===== src/rtl/mem_1r1w_sched.sv =====
// Scheduler and initializer in front of one 1R1W memory atom: round-robin sharing of the
// read and write ports between two requesters each, an optional init sweep, and read routing.
module mem_1r1w_sched #(
    parameter int NUMADDR    = 8,
    parameter int BITADDR    = 3,
    parameter int BITDATA    = 1,
    parameter int SRAM_DELAY = 0,
    parameter int RSTINIT    = 0,
    parameter int RSTSTRT    = 0,
    parameter int RSTINCR    = 0
) (
    input  logic               clk,
    input  logic               rst,
    output logic               ready,
    input  logic               rd_req_0,
    input  logic               rd_req_1,
    input  logic [BITADDR-1:0] rd_adr_0,
    input  logic [BITADDR-1:0] rd_adr_1,
    output logic               rd_gnt_0,
    output logic               rd_gnt_1,
    output logic               rd_vld_0,
    output logic               rd_vld_1,
    output logic [BITDATA-1:0] rd_dout_0,
    output logic [BITDATA-1:0] rd_dout_1,
    input  logic               wr_req_0,
    input  logic               wr_req_1,
    input  logic [BITADDR-1:0] wr_adr_0,
    input  logic [BITADDR-1:0] wr_adr_1,
    input  logic [BITDATA-1:0] wr_din_0,
    input  logic [BITDATA-1:0] wr_din_1,
    output logic               wr_gnt_0,
    output logic               wr_gnt_1,
    output logic               mem_read,
    output logic [BITADDR-1:0] mem_rd_adr,
    input  logic [BITDATA-1:0] mem_rd_dout,
    output logic               mem_write,
    output logic [BITADDR-1:0] mem_wr_adr,
    output logic [BITDATA-1:0] mem_wr_din
);

    typedef enum logic [1:0] {ST_RST, ST_INIT, ST_RUN} state_t;

    // Counter is one bit wider than the address so a full power-of-two sweep terminates.
    localparam logic [BITADDR:0] LAST_ADR = (BITADDR+1)'(NUMADDR - 1);

    state_t             r_state;
    logic [BITADDR:0]   r_icnt;
    logic               r_ready;
    logic               r_wp;
    logic               r_rp;

    logic               w_run;
    logic               w_init;
    logic [BITDATA-1:0] w_init_din;
    logic               w_wr_win;
    logic               w_wr_any;
    logic [BITADDR-1:0] w_wr_adr;
    logic [BITDATA-1:0] w_wr_din;
    logic               w_rd_win;
    logic               w_rd_any;
    logic [BITADDR-1:0] w_rd_adr;
    logic               w_hazard;
    logic               w_rd_go;
    logic               w_rsp_vld;
    logic               w_rsp_id;

    always_ff @(posedge clk or posedge rst) begin
        if (rst) begin
            r_state <= ST_RST;
            r_icnt  <= '0;
            r_ready <= 1'b0;
        end else begin
            case (r_state)
                ST_RST: begin
                    r_icnt <= '0;
                    if (RSTINIT != 0) begin
                        r_state <= ST_INIT;
                    end else begin
                        r_state <= ST_RUN;
                        r_ready <= 1'b1;
                    end
                end
                ST_INIT: begin
                    if (r_icnt == LAST_ADR) begin
                        r_state <= ST_RUN;
                        r_ready <= 1'b1;
                        r_icnt  <= '0;
                    end else begin
                        r_icnt <= r_icnt + 1'b1;
                    end
                end
                default: begin
                    r_state <= ST_RUN;
                    r_ready <= 1'b1;
                end
            endcase
        end
    end

    assign ready      = r_ready;
    assign w_run      = (r_state == ST_RUN);
    assign w_init     = (r_state == ST_INIT);
    assign w_init_din = BITDATA'(RSTSTRT + int'(r_icnt) * RSTINCR);

    // With both sides requesting the pointer picks the winner; otherwise the lone requester wins.
    assign w_wr_win = (wr_req_0 & wr_req_1) ? r_wp : wr_req_1;
    assign w_wr_any = w_run & (wr_req_0 | wr_req_1);
    assign w_wr_adr = w_wr_win ? wr_adr_1 : wr_adr_0;
    assign w_wr_din = w_wr_win ? wr_din_1 : wr_din_0;
    assign wr_gnt_0 = w_wr_any & ~w_wr_win;
    assign wr_gnt_1 = w_wr_any & w_wr_win;

    assign mem_write  = w_init | w_wr_any;
    assign mem_wr_adr = w_init ? r_icnt[BITADDR-1:0] : w_wr_adr;
    assign mem_wr_din = w_init ? w_init_din : w_wr_din;

    // A read to the address being written this cycle waits one cycle and sees the new data.
    assign w_rd_win = (rd_req_0 & rd_req_1) ? r_rp : rd_req_1;
    assign w_rd_any = w_run & (rd_req_0 | rd_req_1);
    assign w_rd_adr = w_rd_win ? rd_adr_1 : rd_adr_0;
    assign w_hazard = w_wr_any & (w_rd_adr == w_wr_adr);
    assign w_rd_go  = w_rd_any & ~w_hazard;
    assign rd_gnt_0 = w_rd_go & ~w_rd_win;
    assign rd_gnt_1 = w_rd_go & w_rd_win;

    assign mem_read   = w_rd_go;
    assign mem_rd_adr = w_rd_adr;

    always_ff @(posedge clk or posedge rst) begin
        if (rst) begin
            r_wp <= 1'b0;
            r_rp <= 1'b0;
        end else begin
            if (w_wr_any) r_wp <= ~w_wr_win;
            if (w_rd_go)  r_rp <= ~w_rd_win;
        end
    end

    generate
        if (SRAM_DELAY == 0) begin : g_rsp_comb
            assign w_rsp_vld = w_rd_go;
            assign w_rsp_id  = w_rd_win;
        end else begin : g_rsp_pipe
            logic [SRAM_DELAY-1:0] r_rsp_vld;
            logic [SRAM_DELAY-1:0] r_rsp_id;
            always_ff @(posedge clk or posedge rst) begin
                if (rst) begin
                    r_rsp_vld <= '0;
                    r_rsp_id  <= '0;
                end else begin
                    for (int k = SRAM_DELAY - 1; k > 0; k--) begin
                        r_rsp_vld[k] <= r_rsp_vld[k-1];
                        r_rsp_id[k]  <= r_rsp_id[k-1];
                    end
                    r_rsp_vld[0] <= w_rd_go;
                    r_rsp_id[0]  <= w_rd_win;
                end
            end
            assign w_rsp_vld = r_rsp_vld[SRAM_DELAY-1];
            assign w_rsp_id  = r_rsp_id[SRAM_DELAY-1];
        end
    endgenerate

    assign rd_vld_0  = w_rsp_vld & ~w_rsp_id;
    assign rd_vld_1  = w_rsp_vld & w_rsp_id;
    assign rd_dout_0 = mem_rd_dout;
    assign rd_dout_1 = mem_rd_dout;

endmodule


===== config.mk =====
export PLATFORM = ihp-sg13g2
export DESIGN_NAME = mem_1r1w_sched
export DESIGN_NICKNAME = d
export VERILOG_FILES = /design/src/rtl/mem_1r1w_sched.sv
export SDC_FILE = /design/constraint.sdc
export NUM_CORES = 1
export LEC_CHECK = 0
export ABC_CLOCK_PERIOD_IN_PS = 1320
export BUFFER_PORTS_ARGS = -buffer_cell sg13g2_buf_2
export CAP_MARGIN = 20
export CORE_AREA = 20 20 83 86
export CTS_CLUSTER_SIZE = 4
export DETAILED_ROUTE_END_ITERATION = 10
export DIE_AREA = 0 0 103 106
export GPL_TIMING_DRIVEN = 0
export PLACE_DENSITY = 0.5
export SYNTH_ARGS = -nofsm -noshare
export SYNTH_HDL_FRONTEND = slang
export SYNTH_SLANG_ARGS = --single-unit
export TNS_END_PERCENT = 30

===== constraint.sdc =====
create_clock -name clk -period 1.32 [get_ports clk]
set_input_delay 0.198 -clock clk [delete_from_list [all_inputs] [get_ports clk]]
set_output_delay 0.198 -clock clk [all_outputs]
set_load 0.01 [all_outputs]

==> run summary, run 1 <==
The peak fanout along the critical path was 6; the pin count of the biggest net entering global routing was 9. The tools report the global routing usage summed across all routing layers as 3.79%. The tools report the startpoint kind of the worst setup timing path as a flop.

Clock tree synthesis selected as its root buffer the cell buf_2. The run gives 35.0% as the share of the core filled with cells. The TritonCTS sink count was 3.

The count of final setup violators was 6; the overall die area was 10900 sq um. For the post-detailed-placement cell area, the log shows 1150 sq um. The tools report the worst clock skew as 0.955 ps. The worst setup path category is reg2out.

Clock-pin slew was measured on the worst setup and hold paths at 30 ps. The DRC marker count from the first detailed-route iteration was 56; the first-pass GRT wire length was 4440 um. Routability-driven placement finished with a final weighted congestion of 0.564. TritonCTS built the clock tree. The tools report the worst voltage drop across the vdd grid as 0.00187 V. Input and output buffers added on the ports amount to 37. The per-cell via count in the routed design was 5.09; the number of nets still failing antenna checks after routing was 0. The final count of hold timing violations was 0; the post-route worst setup slack was -200 ps. The run gives 700 as the via count of the first global-routing pass. The initial antenna violation count was 0; the fraction of final layout cells sized beyond drive strength 1 was 43.1%. The net count after synthesis came out at 92. Mean instance size in the synthesized netlist: 11.3 sq um. Setup repair after global routing could not meet its margin everywhere. The area overhead of the layout relative to synthesis was 64.2%; the number of remaining DRC errors was 0. The total number of yosys warnings is 1, and the peak clock frequency supported by timing is 0.658 GHz. For the pin with the worst max-slew slack, the measured transition is 266 ps. In the final timing run, aggregate negative setup slack is -942 ps. For the initial standard-cell utilization of the core, the log shows 21.3%. The total grt overflow came out at 0. For the worst hold slack after final layout, the log shows 301 ps. In the layout the commonest cells are buf_2 (43), buf_1 (19), o21ai_1 (9), inv_1 (7). After detailed routing, the total wire length is 3000 um. The logs give 0 for the count of pins over their slew limit and 21 for the number of distinct library cells after synthesis. The run gives 0 as the number of max-fanout violations in the final report. The clock reaches the later pin of the worst-skew pair after 130 ps. The share of the Yosys chip area taken by registers is 18.2%. Final period utilization: 115%. Number of well taps: 0. The power density normalized to cell area is 319 nW/um^2, and the half-perimeter wire length of the detailed placement result is 2450 um. STA puts the critical path data arrival time at 1320 ps. The core region is 3770 sq um. The post-route minimum period is 1520 ps, and the number of maximum-capacitance constraint violations is 0. The die is 106 um tall. The final reports fail on negative setup slack.

The finished cells cover 1320 sq um. For the post-synthesis instance area, the log shows 806 sq um. In this run the static leakage power is 0.155 uW. The logs give 3 for the number of buffers created by CTS and 39 for the I/O pin total. The share of the synthesized area in the top cell type was 18.2%; the cell count after synthesis was 71. After detailed routing, the average wire length per cell comes to 23.1 um.

The run gives 1 as the CTS H-tree depth. The data required time at the worst endpoint came out at 1120 ps. The library cell used most frequently in the layout, excluding fill and tap cells, is buf_2. The net count of the finished layout is 152.

The first detailed-routing pass took 4 iterations. The number of register bits inferred by synthesis was 3; the count of inserted antenna diode cells was 0. The flow ran to the end, but the final reports show violations.

The tools report the kind of capture point of the worst setup path as an output pin. The routed layout has 662 vias. The die is 103 um wide.

Worst min-delay path class: reg2reg. The largest total area in the synthesized netlist belongs to dfrbpq_1. The standard-cell row count is 16, and the tightest slew margin relative to the limit is 89.4%. In this run the deepest clock path goes through 2 buffers. Yosys attributes the largest share of cell area to dfrbpq_1 (18%), a221oi_1 (11%), o21ai_1 (10%).
path summary, 6_finish.rpt:
check / from / endpoint / cells past startpoint / slack (ps)
max: r_rp / mem_read / 9 / -200
min: r_wp / r_wp / 2 / 300
max reg2reg: r_rp / r_rp / 8 / 150
min reg2reg: r_wp / r_wp / 2 / 300
max in group asynchronous: rst / r_rp / 2 / 990
min in group asynchronous: rst / r_wp / 2 / 310
routing by layer:
metal	global-route usage, %	up-vias	routed length, um
Metal3	6.22	10	1390
Metal5	0	-	0
Metal1	-	370	-
Metal2	9.38	282	1590
Metal4	0	0	30
state kept, by name, indices dropped and copies added, names as in the netlist:
signal	count
r_rp	1
ready	1
r_wp	1
synthesized netlist by cell type (all sizes together):
cell type,count
a21oi,3
a221oi,6
a22oi,1
and3,6
buf,4
dfrbpq,3
inv,8
mux2,1
nand2,8
nand2b,2
nand3,6
nor2,7
nor2b,2
nor3,1
nor4,1
o21ai,9
or3,1
or4,1
tiehi,1
metrics by stage:
step / power (uW) / cells / worst slack, ps
after floorplan: 241 / 71 / 102
after global placement: 320 / 108 / -105
after detailed placement: 321 / 109 / -239
after CTS: 415 / 126 / -157
after global routing: 458 / 130 / -305
final: 422 / 130 / -200
report_power, final:
part / switching, uW / internal (uW)
sequential: 5.43 / 139
combinational: 103 / 99.9
clock: 28.6 / 46.5
total: 137 / 285
worst max-delay path: stages, from the launching register on:
cell      delay, ps
dfrbpq_2        180
nand2b_2        140
buf_2           100
nand2_2          60
a221oi_1        100
or4_1           240
o21ai_1         140
buf_1           110
a21oi_2          30
buf_2            90
timing repair:
action	CTS	global route
setup buffers	13	5
pin swaps	9	7
endpoints found under the setup margin	5	6
hold endpoints to repair	0	0
resized for setup	4	3
hold buffers	0	0
final cells by class:
class                           instances  area (sq um)
Sequential cell                         3           151
Tie cell                                1          7.26
Clock inverter                          1          5.44
Multi-Input combinational cell         55           584
Timing Repair Buffer                   55           472
Buffer                                  4          29.0
Fill cell                             288          2450
Clock buffer                            3          27.2
Inverter                                8          47.2
kinds of logic after synthesis:
group           Yosys count  share of synthesized area [%]
simple gates             35                           43.5
compound gates           19                           25.7
buf+inv                  12                           9.46
flops                     3                           18.2
mux                       1                           2.25
other cells               1                          0.901
No activity file was read; power rests on OpenSTA's default activity.
==> run 2: changes to the inputs <==
BUFFER_PORTS_ARGS = -buffer_cell sg13g2_buf_4   (was -buffer_cell sg13g2_buf_2)
==> run 2 against run 1 <==
Compared with the run above: routed wire length rose by 20%; the run still ends with negative setup slack unresolved; core utilization rose by 8.5 points; count of clock-buffer cells in the layout did not move; critical endpoint is now rd_vld_0; clock skew rose by 1.5 ps; critical path depth rose by 1; via count rose by 17%; largest cell class is now non-clock buffers.
==> run summary, run 2 (synthesized netlist as in run 1, its figures left out) <==
The transition at the pin with the smallest max-transition slack is 260 ps (was 266 ps). Final period utilization: 115% (about the same). The initial standard-cell utilization of the core was 21.3% (unchanged).

The peak fanout along the critical path came out at 8 (was 6). TritonCTS built the clock tree. The run gives 0.657 GHz (was 0.658 GHz) as the peak clock frequency supported by timing. The via count of the first global-routing pass was 837 (was 700); the worst clock skew was 2.45 ps (was 0.955 ps). The final count of hold timing violations is 0 (unchanged).

The logs give 2 (unchanged) for the maximum clock insertion buffer count and 0 (unchanged) for the number of nets still failing antenna checks after routing. The tools report the via total after detailed routing as 772 (was 662). Worst setup path category: in2out (was reg2out). The post-detailed-placement cell area was 1350 sq um (was 1150 sq um); the data required time at the worst endpoint was 1120 ps (about the same). The worst min-delay path class was in2async (was reg2reg).

The total grt overflow was 0 (unchanged); the maximum cell stage delay along the critical path was 250 ps (was 240 ps). The tools report the first-pass GRT wire length as 5590 um (was 4440 um). The post-route standard cell area excluding fillers is 1640 sq um (was 1320 sq um).

The total length of routed Metal4 wires is 255 um (was 30 um). The startpoint kind of the worst setup timing path is an input port (was a flop). Violations in the final reports: negative setup slack (unchanged). The tools report the latest clock arrival within the worst-skew pair as 140 ps (was 130 ps).

Worst voltage drop across the vdd grid: 0.00203 V (was 0.00187 V). The run gives 2520 um (was 2450 um) as the half-perimeter wire length of the detailed placement result. The area inside the core boundary is 3770 sq um (unchanged). The tools report the kind of capture point of the worst setup path as an output pin (unchanged).

The final net count is 166 (was 152), and the chip width is 103 um (unchanged). The height of the chip is 106 um (unchanged), and the share of the core filled with cells is 43.6% (was 35.0%). The I/O pin total was 39 (unchanged); the per-cell via count in the routed design was 5.36 (was 5.09). The count of pins over their slew limit was 0 (unchanged); the count of final setup violators was 6 (unchanged). The tightest slew margin relative to the limit is 89.6% (was 89.4%).

For the data arrival time of the critical path, the log shows 1320 ps (about the same). The number of instances in the placed design was 109 (unchanged). The post-route minimum period works out to 1520 ps (about the same).

Clock tree root buffer cell: buf_2 (unchanged). The run gives 1 (unchanged) as the CTS H-tree depth. For the total length of routed wires, the log shows 3600 um (was 3000 um).

The cell with the largest stage delay on the worst path is or4_1 (unchanged). The number of well taps is 0 (unchanged), and the number of remaining DRC errors is 0 (unchanged). The overall die area is 10900 sq um (unchanged), and the post-route worst setup slack is -202 ps (was -200 ps). The run gives 3 (unchanged) as the number of buffers created by CTS. Clock transition time at the flip-flop clock pins of the worst setup and hold paths: 30 ps (about the same). For the standard-cell row count, the log shows 16 (unchanged). The number of buffers added on ports works out to 37 (unchanged).

The logs give 144 (was 130) for the count of non-filler cells in the finished layout and 0 (unchanged) for the initial antenna violation count. The fraction of final layout cells sized beyond drive strength 1 is 41.7% (was 43.1%), and the DRC marker count from the first detailed-route iteration is 86 (was 56). Most frequent cells in the layout: buf_4 (37), buf_1 (31), o21ai_1 (9), buf_2 (8), inv_1 (7) (was buf_2 (43), buf_1 (19), o21ai_1 (9), inv_1 (7)).

The run gives 3 (unchanged) as the TritonCTS sink count. The run gives 249 (was 288) as the number of filler cells placed in the layout. The total length of routed Metal3 wires was 1510 um (was 1390 um).

The tools report the global routing usage summed across all routing layers as 4.86% (was 3.79%). For the count of inserted antenna diode cells, the log shows 0 (unchanged). The number of maximum-capacitance constraint violations is 0 (unchanged).

Setup repair after global routing could not meet its margin everywhere. The most common library cell in the layout ignoring fill and taps was buf_4 (was buf_2). The flow ran to the end, but the final reports show violations. The logs give 0 (unchanged) for the number of max-fanout violations in the final report and 1830 um (was 1590 um) for the wire length the detailed router placed on Metal2. Leakage dissipation: 0.145 uW (was 0.155 uW). The tools report the pin count of the biggest net entering global routing as 9 (unchanged).

The average wire per cell in the routed design was 25.0 um (was 23.1 um); the routability congestion estimate from global placement was 0.566 (was 0.564). For the number of detailed-routing iterations run before antenna repair, the log shows 4 (unchanged). The power density normalized to cell area came out at 298 nW/um^2 (was 319 nW/um^2). The area overhead of the layout relative to synthesis came out at 104% (was 64.2%). For the number of hold-repair buffers added at the cts stage, the log shows 0 (unchanged). Series of cell instances along the critical path: buf_4 > buf_2 > inv_2 > o21ai_1 > a221oi_1 > or4_1 > o21ai_1 > nor2_2 > buf_1 > buf_4 (was nand2b_2 > buf_2 > nand2_2 > a221oi_1 > or4_1 > o21ai_1 > buf_1 > a21oi_2 > buf_2).
run 2: what timing repair did:
| action | 4_1_cts | 5_1_grt |
|---|---|---|
| resized for setup | 6 | 5 |
| endpoints found under the setup margin | 5 | 6 |
| pin swaps | 15 | 13 |
| setup buffers | 30 | 4 |
run 2: worst max-delay path: cells and delay by family:
kind	cells	cell delay [ps]
simple gates	2	330
buf+inv	5	390
compound gates	3	400
run 2: worst paths after layout:
path	cells past startpoint	slack (ps)	start	endpoint
setup / recovery	10	-200	wr_req_1	rd_vld_0
hold / removal	2	300	rst	r_rp
setup reg to reg	11	-180	r_rp	r_rp
hold reg to reg	2	300	r_wp	r_wp
max in group asynchronous	2	1000	rst	ready
min in group clk	2	300	r_wp	r_wp
run 2: power by group:
group          switching (uW)  internal, uW
sequential               7.35           139
clock                    32.3          46.6
combinational             121           144
total                     160           330
run 2: area by class of cell:
class	instances	area (sq um)	share of cell area, %
clock inverter	1	5.44	0.331
clock buffer	3	27.2	1.66
timing repair buffer	69	778	47.4
tie	1	7.26	0.442
inverter	8	47.2	2.87
multi-input combinational	55	599	36.4
buffer	4	29.0	1.77
sequential	3	151	9.16
run 2: layer usage:
layer | up-vias | part of all wire [%] | global-route usage (%)
Metal1 | 399 | - | -
Metal2 | 329 | 51 | 12.3
Metal4 | 0 | 7.1 | 1.06
Metal3 | 44 | 42 | 7.04
Metal5 | - | 0 | 0
run 2: metrics by stage:
step / setup slack [ps] / hold WS, ps / power [uW] / TNS (ps)
after floorplan: 102 / 287 / 241 / 0
after global placement: -80.2 / 307 / 354 / -207
after detailed placement: -222 / 304 / 355 / -932
after CTS: -166 / 298 / 478 / -775
after global routing: -294 / 289 / 531 / -1530
final: -202 / 298 / 490 / -986
==> run 3: changes to the inputs <==
ABC_CLOCK_PERIOD_IN_PS = 1400   (was 1320)
PLACE_DENSITY = 0.52   (was 0.5)
clock period = 1.4 ns   (was 1.32 ns; I/O delays follow)
==> run 3 against run 2 <==
Compared with the run above: the flow still finishes with violations (negative setup slack); sequential power is 6% lower; clock skew is 0.56 ps higher; worst setup slack better by 49 ps; final cell count is 0.69% lower; global-route usage is 0.78 points lower; critical path depth stayed put; clock power is 12% lower; sequential share of layout area hardly changed; non-clock buffer count is 1 lower; register-to-register slack better by 100 ps; largest power group unchanged.
==> run summary, run 3 (synthesized netlist as in run 1, its figures left out) <==
The run gives 744 (was 772) as the via total after detailed routing. The fraction of final layout cells sized beyond drive strength 1 works out to 41.3% (was 41.7%). The peak fanout along the critical path was 3 (was 8). Top cell family by delay on the critical path: compound AO/OA/AOI/OAI gates (unchanged). The logs give 3.00 ps (was 2.45 ps) for the worst clock skew and 6 (unchanged) for the count of final setup violators.

The number of remaining DRC errors was 0 (unchanged). The run gives 56 (was 86) as the DRC marker count from the first detailed-route iteration. Transition at the pin with the smallest max-transition slack: 272 ps (was 260 ps).

For the number of hold-repair buffers added at the cts stage, the log shows 0 (unchanged). The worst voltage drop across the vdd grid was 0.00162 V (was 0.00203 V). The tools report the share of the core filled with cells as 43.7% (was 43.6%). The tools report the Metal2 track demand over resource as 10.5% (was 12.3%). Violations in the final reports: negative setup slack (unchanged). The flow ran to the end, but the final reports show violations. The area overhead of the layout relative to synthesis came out at 105% (was 104%). The tools report the startpoint kind of the worst setup timing path as a flop (was an input port). The run gives 0.644 GHz as the peak clock frequency supported by timing.

Most common library cell in the layout ignoring fill and taps: buf_4 (unchanged). The sum of negative setup slack is -714 ps (was -986 ps). Tightest slew margin relative to the limit: 89.2% (was 89.6%).

The clock transition time at the flip-flop clock pins of the worst setup and hold paths is 30 ps (about the same), and the average wire per cell in the routed design is 22.4 um (was 25.0 um). The latest clock arrival within the worst-skew pair is 130 ps (was 140 ps). For the initial antenna violation count, the log shows 0 (unchanged). Most frequent cells in the layout: buf_4 (37), buf_1 (31), o21ai_1 (9), inv_1 (7) (was buf_4 (37), buf_1 (31), o21ai_1 (9), buf_2 (8), inv_1 (7)). Number of buffers added on ports: 37 (unchanged). For the number of buffers created by CTS, the log shows 3 (unchanged). Global routing usage on Metal4: 0% (was 1.06%). The cell with the largest stage delay on the worst path is dfrbpq_2 (was or4_1). For the leakage dissipation, the log shows 0.144 uW (was 0.145 uW).

The run gives 0 (unchanged) as the total grt overflow. Setup repair after global routing could not meet its margin everywhere. The kind of capture point of the worst setup path is an output pin (unchanged).

The via count of the first global-routing pass came out at 736 (was 837). The final count of hold timing violations was 0 (unchanged). Data required time at the worst endpoint: 1190 ps (was 1120 ps). For the number of well taps, the log shows 0 (unchanged). TritonCTS built the clock tree. Initial standard-cell utilization of the core: 21.3% (unchanged). The worst setup path category was reg2out (was in2out).

The number of nets still failing antenna checks after routing was 0 (unchanged); the per-cell via count in the routed design was 5.20 (was 5.36). The half-perimeter wire length of the detailed placement result was 2470 um (was 2520 um); the chip width was 103 um (unchanged). The post-route worst setup slack is -153 ps (was -202 ps). The global-route track usage on Metal3 came out at 6.42% (was 7.04%). The total length of routed wires was 3200 um (was 3600 um).

Post-detailed-placement cell area: 1350 sq um (unchanged). The TritonCTS sink count is 3 (unchanged). The worst min-delay path class is reg2reg (was in2async). The power density normalized to cell area was 278 nW/um^2 (was 298 nW/um^2); the final period utilization was 111%. The run gives 39 (unchanged) as the I/O pin total. The global-route layer with the greatest usage is Metal2 (unchanged). The logs give 10900 sq um (unchanged) for the overall die area and 16 (unchanged) for the standard-cell row count. The critical path buffer and inverter count was 4 (was 5). The clock tree root buffer cell was buf_2 (unchanged). The logs give 4.07% (was 4.86%) for the global routing usage summed across all routing layers and 2 (unchanged) for the maximum clock insertion buffer count. For the routability congestion estimate from global placement, the log shows 0.551 (was 0.566). The total chip power came out at 459 uW (was 490 uW). For the pin count of the biggest net entering global routing, the log shows 9 (unchanged). The run gives 4 (unchanged) as the number of detailed-routing iterations run before antenna repair.

The run gives 1650 sq um (was 1640 sq um) as the post-route standard cell area excluding fillers. The logs give 143 (was 144) for the count of non-filler cells in the finished layout and 4740 um (was 5590 um) for the first-pass GRT wire length. The number of maximum-capacitance constraint violations was 0 (unchanged); the height of the chip was 106 um (unchanged). The number of instances in the placed design is 109 (unchanged), and the area inside the core boundary is 3770 sq um (unchanged).

Series of cell instances along the critical path: buf_2 > nor2b_2 > o21ai_1 > a221oi_1 > buf_1 > or4_1 > o21ai_1 > buf_1 > a21oi_2 > buf_4 (was buf_4 > buf_2 > inv_2 > o21ai_1 > a221oi_1 > or4_1 > o21ai_1 > nor2_2 > buf_1 > buf_4). For the data arrival time of the critical path, the log shows 1340 ps (was 1320 ps). The CTS H-tree depth was 1 (unchanged); the maximum cell stage delay along the critical path was 190 ps (was 250 ps). The run gives 165 (was 166) as the final net count.

Count of inserted antenna diode cells: 0 (unchanged). The count of pins over their slew limit was 0 (unchanged); the post-route minimum period was 1550 ps. Number of max-fanout violations in the final report: 0 (unchanged).
run 3: layer usage:
layer	vias up	routed length, um
Metal3	17	1440
Metal1	400	-
Metal5	-	0
Metal4	0	48
Metal2	327	1710
run 3: power breakdown:
| part | internal, uW | switching [uW] |
|---|---|---|
| combinational | 141 | 111 |
| clock | 43.8 | 25.8 |
| sequential | 131 | 5.99 |
run 3: layout make-up:
cell class                 instances  area [sq um]
tie                                1          7.26
fill                             252          2120
timing repair buffer              68           782
clock inverter                     1          5.44
buffer                             4          30.8
inverter                           8          47.2
clock buffer                       3          27.2
multi-input combinational         55           599
sequential                         3           151
run 3: repair_timing:
action | 4_1_cts | 5_1_grt
setup buffers | 23 | 9
pin swaps | 10 | 14
endpoints found under the hold margin | 0 | 0
resized for setup | 6 | 6
cloned | 0 | 0
setup endpoints to repair | 5 | 6
run 3: worst register-to-register path, stage by stage (launching register included):
cell and delay, ps:
dfrbpq_2 190, buf_2 80, nor2b_2 90, o21ai_1 100, a221oi_1 190, buf_1 120, buf_1 70, buf_1 60
buf_1 60, buf_1 60, buf_1 60, buf_2 70, nor4_2 30, a21oi_1 80, a22oi_1 80
run 3: final timing paths:
kind                       depth (start not counted)  slack (ps)       end  start
max                                               10        -150  mem_read   r_rp
max reg2reg                                       14         -80      r_rp   r_rp
max in group asynchronous                          2        1060     ready    rst
min reg2reg                                        2         300      r_wp   r_wp
min                                                2         300      r_wp   r_wp
min in group asynchronous                          2         320      r_wp    rst
run 3: metrics by stage:
step                worst slack (ps)  hold WS [ps]
CTS                            -91.9           303
global placement               -36.7           309
detailed placement              -144           305
floorplan                        170           287
global route                    -225           323
finish                          -153           298
